==> src/rtl/flag_register_unit.sv <==
// Architectural O/S/C/Z flag holder: masked ALU writeback, in-flight writer count, branch handshake.
// Define FLAG_BYPASS_EN to grant on the post-update count, saving one cycle of branch latency.
module flag_register_unit #(
    parameter int unsigned PEND_W = 3
) (
    input  logic              clk,
    input  logic              rst,
    input  logic              issue_valid,
    output logic              issue_stall,
    input  logic              wb_valid,
    input  logic [3:0]        wb_mask,
    input  logic              alu_O,
    input  logic              alu_S,
    input  logic              alu_C,
    input  logic              alu_Z,
    input  logic              br_req,
    output logic              br_ack,
    output logic              O,
    output logic              S,
    output logic              C,
    output logic              Z,
    output logic [PEND_W-1:0] pending,
    output logic              wb_err
);

    localparam logic [PEND_W-1:0] PendMax = '1;

    typedef enum logic [1:0] {StIdle, StWait, StGrant} state_e;

    state_e            state_q;
    logic [PEND_W-1:0] pend_q, pend_d;
    logic              issue_ok, retire, pend_zero;

    assign issue_stall = (pend_q == PendMax);
    assign issue_ok    = issue_valid && !issue_stall;
    assign retire      = wb_valid && (pend_q != '0);
    assign pending     = pend_q;

    always_comb begin
        pend_d = pend_q;
        if (issue_ok && !retire) begin
            pend_d = pend_q + 1'b1;
        end else if (!issue_ok && retire) begin
            pend_d = pend_q - 1'b1;
        end
    end

`ifdef FLAG_BYPASS_EN
    // Grant at the same edge as the final retire; the fresh flags land with the ack.
    assign pend_zero = (pend_d == '0);
`else
    assign pend_zero = (pend_q == '0);
`endif

    always_ff @(posedge clk or posedge rst) begin
        if (rst) begin
            pend_q <= '0;
            O      <= 1'b0;
            S      <= 1'b0;
            C      <= 1'b0;
            Z      <= 1'b0;
            wb_err <= 1'b0;
        end else begin
            pend_q <= pend_d;
            if (retire) begin
                if (wb_mask[0]) O <= alu_O;
                if (wb_mask[1]) S <= alu_S;
                if (wb_mask[2]) C <= alu_C;
                if (wb_mask[3]) Z <= alu_Z;
            end
            if (wb_valid && (pend_q == '0)) begin
                wb_err <= 1'b1;
            end
        end
    end

    always_ff @(posedge clk or posedge rst) begin
        if (rst) begin
            state_q <= StIdle;
            br_ack  <= 1'b0;
        end else begin
            br_ack <= 1'b0;
            case (state_q)
                StIdle: begin
                    if (br_req) begin
                        if (pend_zero) begin
                            state_q <= StGrant;
                            br_ack  <= 1'b1;
                        end else begin
                            state_q <= StWait;
                        end
                    end
                end
                StWait: begin
                    if (pend_zero) begin
                        state_q <= StGrant;
                        br_ack  <= 1'b1;
                    end
                end
                StGrant: state_q <= StIdle;
                default: state_q <= StIdle;
            endcase
        end
    end

endmodule

==> config.mk <==
export PLATFORM = ihp-sg13g2
export DESIGN_NAME = flag_register_unit
export DESIGN_NICKNAME = d
export VERILOG_FILES = /design/src/rtl/flag_register_unit.sv
export SDC_FILE = /design/constraint.sdc
export NUM_CORES = 1
export LEC_CHECK = 0
export BUFFER_PORTS_ARGS = -buffer_cell sg13g2_buf_2
export CAP_MARGIN = 20
export CORE_AREA = 17 17 80 83
export CTS_CLUSTER_DIAMETER = 150
export DETAILED_ROUTE_END_ITERATION = 7
export DIE_AREA = 0 0 97 100
export GPL_ROUTABILITY_DRIVEN = 0
export PLACE_DENSITY = 0.49
export SETUP_SLACK_MARGIN = 0.2
export SLEW_MARGIN = 30
export SYNTH_ARGS = -nofsm -noshare
export SYNTH_HDL_FRONTEND = slang
export SYNTH_SLANG_ARGS = --single-unit
export TNS_END_PERCENT = 1
==> constraint.sdc <==
create_clock -name clk -period 1.6 [get_ports clk]
set_input_delay 0.16 -clock clk [delete_from_list [all_inputs] [get_ports clk]]
set_output_delay 0.16 -clock clk [all_outputs]
set_load 0.01 [all_outputs]
### After elaboration in Yosys (flattened, before gate mapping)

Cells that the tools add are included.

| storage, ports and cells | value |
|---|---|
| register bits after elaboration | 11 |
| input port bits | 13 |
| output and inout port bits | 10 |
| word-level logic and storage cells | 40 |

| operators by class | value |
|---|---|
| add/subtract/negate cells | 2 |
| equality and inequality tests | 4 |
| mux-type cells | 9 |
| reduce and logical (&&, ||, !) cells | 17 |

Operator list:

| operator | number |
|---|---|
| $reduce_and 2->1 | 5 |
| $mux 2 | 3 |
| $mux 3 | 2 |
| $logic_and 1x1->1 | 5 |
| $ne 2x2->1 const B | 2 |
| $pmux 2 s2 | 1 |
| $add 3x1->3 const B | 1 |
| $eq 3x3->1 const B | 1 |
| $logic_not 1->1 | 3 |
| $logic_not 3->1 | 1 |
| $reduce_bool 3->1 | 1 |
| $sub 3x1->3 const B | 1 |
| $eq 2x1->1 const B | 1 |
| $logic_not 2->1 | 1 |
| $mux 1 | 2 |
| $pmux 1 s2 | 1 |
| $reduce_bool 2->1 | 1 |

### Longest topological paths before layout

Gate-level depths: netlist of the first run.

| depth | value |
|---|---|
| depth after elaboration | 7 |
| gate-level depth with buffers | 5 |
| depth with buffers taken out | 4 |

### Worst setup path after synthesis of the first run

No wires, ideal clock.

| path | value |
|---|---|
| kind | register -> register |
| start | register pend_q[0] (netlist: pending[0]) |
| end | register C |
| setup time | 122 ps |
| arrival | 707 ps |
| required time | 1478 ps |
| slack | 771 ps |
| cell stages (with the launch flop) | 6 |
| path buffers | 1 |
| clock period less this slack | 829 ps |
| path through | dfrbpq_1 buf_16 nor3_2 nor2b_2 nand2_1 mux2_1 |

| between the ends | value |
|---|---|
| longest elaborated chain between the ends | 3 |

RTL lines:

| element | line | source |
|---|---|---|
| start, declared | 31 | `logic [PEND_W-1:0] pend_q, pend_d;` |
| start signal, assigned | 64 | `pend_q <= pend_d;` |
| $reduce_bool 3->1 | 36 | `assign retire = wb_valid && (pend_q != '0);` |
| $logic_and 1x1->1 | 36 |  |
| $reduce_and 2->1 (no source line) | - |  |
| end signal, assigned | 68 | `if (wb_mask[2]) C <= alu_C;` |
| end, declared | 20 | `output logic C,` |

Every way passes these cells.
A chain may end at the register's enable or synchronous reset.

### Worst setup path in the final report of the first run

| path | value |
|---|---|
| start | register pend_q[0] (netlist: pending[0]) |
| end | output issue_stall |

| between the ends | value |
|---|---|
| longest elaborated chain between the ends | 1 |

RTL lines:

| element | line | source |
|---|---|---|
| $eq 3x3->1 | 34 | `assign issue_stall = (pend_q == PendMax);` |
| end, declared | 9 | `output logic issue_stall,` |

Every way passes these cells.

==> results of run 1 <==
-- stage by stage --
stage                     total power [mW]  cells  worst slack, ps  instance area (µm²)
after floorplan                     0.6332     53            770.9                 1007
after global placement              0.6649     77            690.5                 1167
after detailed placement            0.6667     77            674.4                 1167
after CTS                           0.7591     81            583.7                 1199
after global routing                0.7963     81            468.6                 1199
final                               0.7513     81            591.0                 1199
-- state kept, by name (all words and copies together) (netlist names) --
register / cells
pending: 3
state_q: 2
C: 1
O: 1
S: 1
Z: 1
br_ack: 1
wb_err: 1
-- how the worst max path moves through the flow --
stage / start / end
after detailed placement: pending[1]$_DFFE_PP0P_ / S$_DFFE_PP0P_
after CTS: pending[1]$_DFFE_PP0P_ / issue_stall
final: pending[0]$_DFFE_PP0P_ / issue_stall
after global placement: pending[1]$_DFFE_PP0P_ / C$_DFFE_PP0P_
after floorplan: pending[0]$_DFFE_PP0P_ / C$_DFFE_PP0P_
after global routing: pending[0]$_DFFE_PP0P_ / issue_stall
-- cell families after synthesis --
kind of cell           count (synthesis)  synth area share [%]
multiplexers                           4                 7.207
flip-flops                            11                 53.51
buffers and inverters                  6                 9.009
AND/OR/NAND/NOR                       20                 18.02
AO/OA/AOI/OAI                         12                 12.25
-- final cells by class --
type	instances	area [µm²]	area share (%)
flip-flops and latches	11	538.9	44.93
clock inverters	1	5.443	0.4539
clock buffers	3	27.22	2.269
multi-input cells	36	377.4	31.47
inverters	4	21.77	1.815
repair buffers	26	228.6	19.06
-- synth_stat cells --
master	number	share of area (%)
nand3b_1	1	1.3
nand2_1	7	5.0
dfrbpq_1	11	54
inv_1	4	2.2
buf_16	1	4.5
or2_1	1	0.90
a21o_1	1	1.3
nand3_1	1	0.90
a221oi_1	2	2.9
nor3_2	1	1.6
nor2_1	3	2.2
nor4_1	2	2.2
mux2_1	4	7.2
o21ai_1	5	4.5
nor2b_1	3	2.7
buf_8	1	2.3
nor2b_2	1	1.3
a21oi_1	4	3.6
-- layer usage --
metal / up-vias / GRT usage (%) / wire, µm
Metal3: 7 / 3.760 / 703
Metal1: 248 / - / -
Metal4: 0 / 0 / 12
Metal5: - / 0 / 0
Metal2: 191 / 8.524 / 1134
-- power groups by stage --
stage,registers [mW],clock network [mW],logic [mW]
after global placement,0.461,0,0.204
after global routing,0.460,0.109,0.227
final,0.455,0.0961,0.200
after CTS,0.456,0.0980,0.205
after detailed placement,0.462,0,0.205
after floorplan,0.477,0,0.157
==> impl_metrics.yaml, run 1 <==
run_status:
  status: "finished, final reports clean"
sta:
  post-route-min-period_ps: 1009
  rsz0062_at_grt: "false"
  fin_hold_ws_ps: 178.7
  worst_slew_pin_slew_ps: 220.2
  clock.fmax_mhz: 991.1
  finalClockSkew_ps: 1.048
  drv_slew: 0
  period_share_pct: 63.06
  finalSetupViolCount: 0
  maxSlewHeadroom_pct: 91.22
  hold_violations: 0
  setup_tns_ps: 0
  drv_fanout: 0
floorplan:
  coreArea_um2: 3774
  rows: 16
  dieWidth_um: 97
  start_util_pct: 26.68
  die_area_um2: 9700
  floorplan.die.height_um: 100
  pin_count: 23
  tap_cells: 0
synth:
  synth_area_um2: 1007
  ys_seq_area_share_pct: 53.51
  synth_fp_nets: 66
  syn-mean-instance-area_um2: 19.00
  synth_warnings: 1
  ys_seq_elements: 11
  ys_types: 18
  synth_cells: 53
power:
  seqPwrFrac_pct: 60.5
  switching_share_pct: 25.00
  p_leak_nw: 165.2
  power.switching_uw: 187.9
  p_comb_share_pct: 26.7
  clockPowerShare_pct: 12.8
  ir_drop_uv: 2549
  p_int_uw: 563.3
  power_density_nw_per_um2: 626.4
clock_network:
  cts_made_buffers: 3
  clock-sinks: 11
  cts_tree: "done"
  htreeDepth: 1
  cts_max_path_buffers: 2
  clk_latency_ps: 170
  post_cts_resize_count: 0
  clk_pin_slew_ps: 60
  clk_root_buffer_cell: "buf_2"
  postCtsSetupBuffers: 0
  cts_hold_buf: 0
grt:
  grt_pass1_wl_um: 2930
  track_usage_pct: 2.886
  grt_pass1_vias: 481
  overflow: 0
  antenna_found_initial: 0
  grt_max_degree: 9
placed_design:
  port-buffer-count: 22
  dp_hpwl_um: 1515
finish:
  layout_common_cells: "buf_2 (25), dfrbpq_1 (11), nand2_1 (7)"
  finalNetCount: 95
  drive_gt1_share_pct: 33.33
  final_common_cell: "buf_2"
  fill_cells: 251
  area_growth_pct: 19.10
  n_antenna_cell: 0
  post-route-util_pct: 31.78
detailed_routing:
  first_iter_violations: 17
  drt_first_pass_iters: 4
  drc: 0
  num_vias: 446
  antenna_left: 0
  vias_per_cell: 5.506
  wl_per_cell_um: 22.84
  routed_wl_um: 1850
critical_path:
  rr_startpoint: "pending[0]$_DFFE_PP0P_"
  crit_path_start_kind: "flop"
  rrSetupSlack_ps: 670
  crit_chain: "buf_1, inv_1, nor2_1, buf_2"
  worst-path-stages: 4
  worstReg2RegEnd: "S$_DFFE_PP0P_"
  cp-end-kind: "output pin"
  slowest_delay_ps: 220
  slowest_stage: "dfrbpq_1"
  worstPathBufferInverterCount: 3
  cp_max_fo: 8
  worst_r2r_path_depth: 5
  crit_type: "flop to output pin"
  cp.required_ps: 1440
  path_delay_family: "buffers and inverters"
  cp.arrival_ps: 850
hold_path:
  min_path_cells: 2
  hold_path_class: "input pin to flop"
  whs_endpoint: "O$_DFFE_PP0P_"
  min_from: "alu_O"
job:
  cap_violations: 0
Note: power is estimated with default switching activity, not from simulation.
==> run 2: changes to the inputs <==
==> constraint.sdc (replaced) <==
create_clock -name clk -period 1 [get_ports clk]
set_input_delay 0.1 -clock clk [delete_from_list [all_inputs] [get_ports clk]]
set_output_delay 0.1 -clock clk [all_outputs]
set_load 0.01 [all_outputs]
==> run 2 against run 1 <==
- power up 64%
- register-to-register slack worse by 430 ps
- final cell count up 6.2%
- sequential cell count unchanged
- global-route usage about the same
- combinational power up 61%
- sequential share of layout area down 1.3 points
- critical path depth down 1
- routed wire length up 7.9%
- setup slack worse by 360 ps
- cell area up 4.1%
- critical path type unchanged
- largest cell class unchanged
==> impl_metrics.yaml, run 2 (synthesized netlist as in run 1, its figures left out) <==
sta:
  drv_slew: 0
  hold_violations: 0
  worst_slew_pin_slew_ps: 177.5
  rsz0062_at_grt: "true"
  post-route-min-period_ps: 771.5
  setup_tns_ps: 0
  maxSlewHeadroom_pct: 92.92
  drv_fanout: 0
  clock.fmax_mhz: 1296
  finalClockSkew_ps: 3.735
  setup_slack_ps: 228.5
  finalSetupViolCount: 0
  period_share_pct: 77.15
detailed_routing:
  num_vias: 464
  drt_first_pass_iters: 4
  first_iter_violations: 33
  wl_per_cell_um: 23.22
  antenna_left: 0
  vias_per_cell: 5.395
  drc: 0
  routed_wl_um: 1997
power:
  ir_drop_uv: 4636
  p_leak_nw: 161.4
  power_density_nw_per_um2: 989.9
critical_path:
  cp.arrival_ps: 670
  rrSetupSlack_ps: 240
  crit_type: "flop to output pin"
  cp.required_ps: 900
  cp_max_fo: 7
  crit_path_start_kind: "flop"
  cp-end-kind: "output pin"
clock_network:
  clk_latency_ps: 160
  clock-sinks: 11
  cts_max_path_buffers: 2
  clk_pin_slew_ps: 70
  htreeDepth: 1
  cts_hold_buf: 0
  cts_made_buffers: 3
  cts_tree: "done"
  clk_root_buffer_cell: "buf_2"
run_status:
  status: "finished, final reports clean"
job:
  cap_violations: 0
grt:
  grt_max_degree: 9
  grt_pass1_wl_um: 2959
  track_usage_pct: 2.908
  overflow: 0
  antenna_found_initial: 0
  grt_pass1_vias: 479
finish:
  fin_area_um2: 1248
  n_antenna_cell: 0
  area.sequential_um2: 544.3
  drive_gt1_share_pct: 38.37
  fill_cells: 260
  area_growth_pct: 23.96
  finalNetCount: 100
  fin_cells: 86
  largest_reg_flops: 3
  layout_common_cells: "buf_2 (27), dfrbpq_1 (8), buf_1 (7)"
  final_common_cell: "buf_2"
  multi_input_area_um2: 381.0
floorplan:
  pin_count: 23
  dieWidth_um: 97
  coreArea_um2: 3774
  start_util_pct: 26.68
  tap_cells: 0
  floorplan.die.height_um: 100
  die_area_um2: 9700
  rows: 16
placed_design:
  placed_area_um2: 1179
  port-buffer-count: 22
  dp_hpwl_um: 1561
  place_ws_ps: 232.1
  dp_cells: 78
hold_path:
  hold_path_class: "input pin to flop"
## run 2: cell count changes in the layout (fill, tap and decap cells not counted), sizes merged
cell / change
buf: +5
## run 2: per-stage QoR
step	total power [mW]	utilization (%)	hold WS, ps
6_report	1.236	33.08	122.5
5_1_grt	1.310	33.08	111.8
4_1_cts	1.229	32.16	113.3
3_5_place_dp	1.072	31.25	275.7
3_3_place_gp	1.070	31.25	275.0
2_1_floorplan	1.021	-	181.6
## run 2: worst paths after layout
path,from,end,cells after the start
max,pending[2]$_DFFE_PP0P_,pending[2],3
min,alu_Z,Z$_DFFE_PP0P_,2
max reg2reg,pending[2]$_DFFE_PP0P_,pending[1]$_DFFE_PP0P_,5
min reg2reg,wb_err$_DFFE_PP0P_,wb_err$_DFFE_PP0P_,1
max in group asynchronous,rst,O$_DFFE_PP0P_,3
min in group asynchronous,rst,pending[0]$_DFFE_PP0P_,2
## run 2: report_power, final
group / internal (mW) / total (mW) / switching (mW)
Sequential: 0.702 / 0.756 / 0.0542
Clock: 0.0631 / 0.156 / 0.0932
Combinational: 0.162 / 0.323 / 0.161
## run 2: worst max-delay path, cell delays in order (launching register included)
cell and delay, ps:
dfrbpq_2 240, buf_1 90, buf_1 80, buf_2 90
## run 2: timing repair
item / in CTS / in global routing
setup buffers: 0 / 4
endpoints found under the setup margin: 1 / 8
gates resized for setup: 1 / 2
## run 2: metal layers
layer / track usage [%] / routed length, µm / vias to the layer above
Metal1: - / - / 257
Metal3: 4.178 / 777 / 8
Metal4: 0 / 24 / 0
Metal5: 0 / 0 / -
Metal2: 8.045 / 1195 / 199
## run 2: final cells by class
class	instances	area share, %
flip-flops and latches	11	43.60
clock inverters	1	0.4360
multi-input cells	36	30.52
inverters	4	1.744
repair buffers	31	21.51
clock buffers	3	2.180
==> run 3: changes to the inputs <==
==> constraint.sdc (replaced) <==
create_clock -name clk -period 0.8 [get_ports clk]
set_input_delay 0.08 -clock clk [delete_from_list [all_inputs] [get_ports clk]]
set_output_delay 0.08 -clock clk [all_outputs]
set_load 0.01 [all_outputs]
==> run 3 against run 2 <==
- clock power up 29%
- non-clock buffer count up 6
- setup slack worse by 210 ps
- routed wire length up 12%
- final cell count up 7.0%
- via count up 6.5%
- utilization up 3.8 points
- first-iteration DRC count up 6.1%
- sequential share of layout area down 4.4 points
- clock-buffer cell count unchanged
- hold slack worse by 29 ps
==> impl_metrics.yaml, run 3 (synthesized netlist as in run 1, its figures left out) <==
detailed_routing:
  num_vias: 494
  drt_first_pass_iters: 4
  wl_per_cell_um: 24.39
  wl_metal3_um: 784
  antenna_left: 0
  first_iter_violations: 35
  vias_per_cell: 5.370
  wl_metal4_um: 34
  routed_wl_um: 2244
  wl_metal2_um: 1425
  drc: 0
critical_path:
  cp.arrival_ps: 810
  worst_r2r_path_depth: 4
  cp-end-kind: "flop"
  rrSetupSlack_ps: 20
  worstReg2RegEnd: "pending[0]$_DFFE_PP0P_"
  crit_path_start_kind: "flop"
  rr_startpoint: "pending[2]$_DFFE_PP0P_"
  cp.required_ps: 830
  cp_max_fo: 7
  crit_type: "flop to flop"
clock_network:
  cts_tree: "done"
  cts_made_buffers: 3
  clk_root_buffer_cell: "buf_2"
  clock-sinks: 11
  cts_max_path_buffers: 2
  clk_latency_ps: 170
  htreeDepth: 1
  clk_pin_slew_ps: 70
power:
  ir_drop_uv: 7556
  total_power_mw: 1.746
  power_density_nw_per_um2: 1256
  p_leak_nw: 154.2
finish:
  area_growth_pct: 38.02
  post-route-util_pct: 36.83
  n_antenna_cell: 0
  finalNetCount: 106
  multi_input_area_um2: 424.6
  largest_reg_flops: 3
  final_common_cell: "buf_2"
  fin_area_um2: 1390
  fin_cells: 92
  fill_cells: 259
  layout_common_cells: "buf_2 (29), dfrbpq_1 (8), buf_1 (8)"
  area.sequential_um2: 544.3
  drive_gt1_share_pct: 52.17
floorplan:
  tap_cells: 0
  rows: 16
  start_util_pct: 26.68
  die_area_um2: 9700
  coreArea_um2: 3774
  floorplan.die.height_um: 100
  dieWidth_um: 97
  pin_count: 23
sta:
  hold_violations: 0
  finalSetupViolCount: 0
  post-route-min-period_ps: 778.5
  fin_hold_ws_ps: 93.20
  maxSlewHeadroom_pct: 91.21
  drv_slew: 0
  period_share_pct: 97.31
  finalClockSkew_ps: 4.561
  clock.fmax_mhz: 1285
  worst_slew_pin_slew_ps: 220.5
  drv_fanout: 0
  rsz0062_at_grt: "true"
hold_path:
  min_from: "alu_C"
  whs_endpoint: "C$_DFFE_PP0P_"
  min_path_cells: 2
  hold_path_class: "input pin to flop"
grt:
  grt_pass1_vias: 471
  grt_pass1_wl_um: 2872
  overflow: 0
  track_usage_pct: 2.953
  antenna_found_initial: 0
  grt_max_degree: 9
run_status:
  status: "finished, final reports clean"
placed_design:
  placed_area_um2: 1208
  dp_cells: 80
  dp_hpwl_um: 1551
  port-buffer-count: 22
job:
  cap_violations: 0
[run 3: changes by cell type in the layout (fill, tap and decap cells not counted), sizes merged]
cell and change:
buf +6
[run 3: how the worst max path moves through the flow]
stage                            from                endpoint  slack [ps]
2_1_floorplan  pending[0]$_DFFE_PP0P_           C$_DFFE_PP0P_          10
3_3_place_gp   pending[0]$_DFFE_PP0P_  pending[0]$_DFFE_PP0P_          60
3_5_place_dp   pending[0]$_DFFE_PP0P_  pending[0]$_DFFE_PP0P_          30
4_1_cts        pending[0]$_DFFE_PP0P_             issue_stall          60
5_1_grt        pending[2]$_DFFE_PP0P_  pending[0]$_DFFE_PP0P_         -50
6_report       pending[2]$_DFFE_PP0P_  pending[0]$_DFFE_PP0P_          20
[run 3: cell type report]
type | count | share of cell area [%]
clock inverter | 1 | 0.3916
multi-input combinational | 36 | 30.55
clock buffer | 3 | 1.958
timing repair buffer | 37 | 26.24
sequential | 11 | 39.16
inverter | 4 | 1.697
[run 3: per-stage QoR]
step           worst slack [ps]  setup TNS [ps]
2_1_floorplan             14.32               0
3_3_place_gp              55.15               0
3_5_place_dp              34.44               0
4_1_cts                   56.87               0
5_1_grt                  -48.26          -49.54
6_report                  21.50               0
[run 3: timing repair]
item / CTS / global route
hold buffers: 0 / 0
setup buffers: 4 / 4
pin swaps: 1 / 9
resized for setup: 7 / 13
setup endpoints to repair: 15 / 15
[run 3: worst max-delay path: stages, from the launching register on]
cell and delay (ps):
dfrbpq_2 230, o21ai_1 120, nor2_1 60, or2_1 100, a221oi_1 130
[run 3: layer usage]
metal / up-vias / GRT usage [%] / share of wire [%]
Metal1: 269 / - / -
Metal2: 213 / 8.418 / 64
Metal3: 12 / 4.064 / 35
Metal4: 0 / 0 / 1.5
Metal5: - / 0 / 0
[run 3: power by group]
part           internal (mW)  switching, mW
logic                  0.328          0.268
registers              0.877         0.0723
clock network         0.0789          0.122
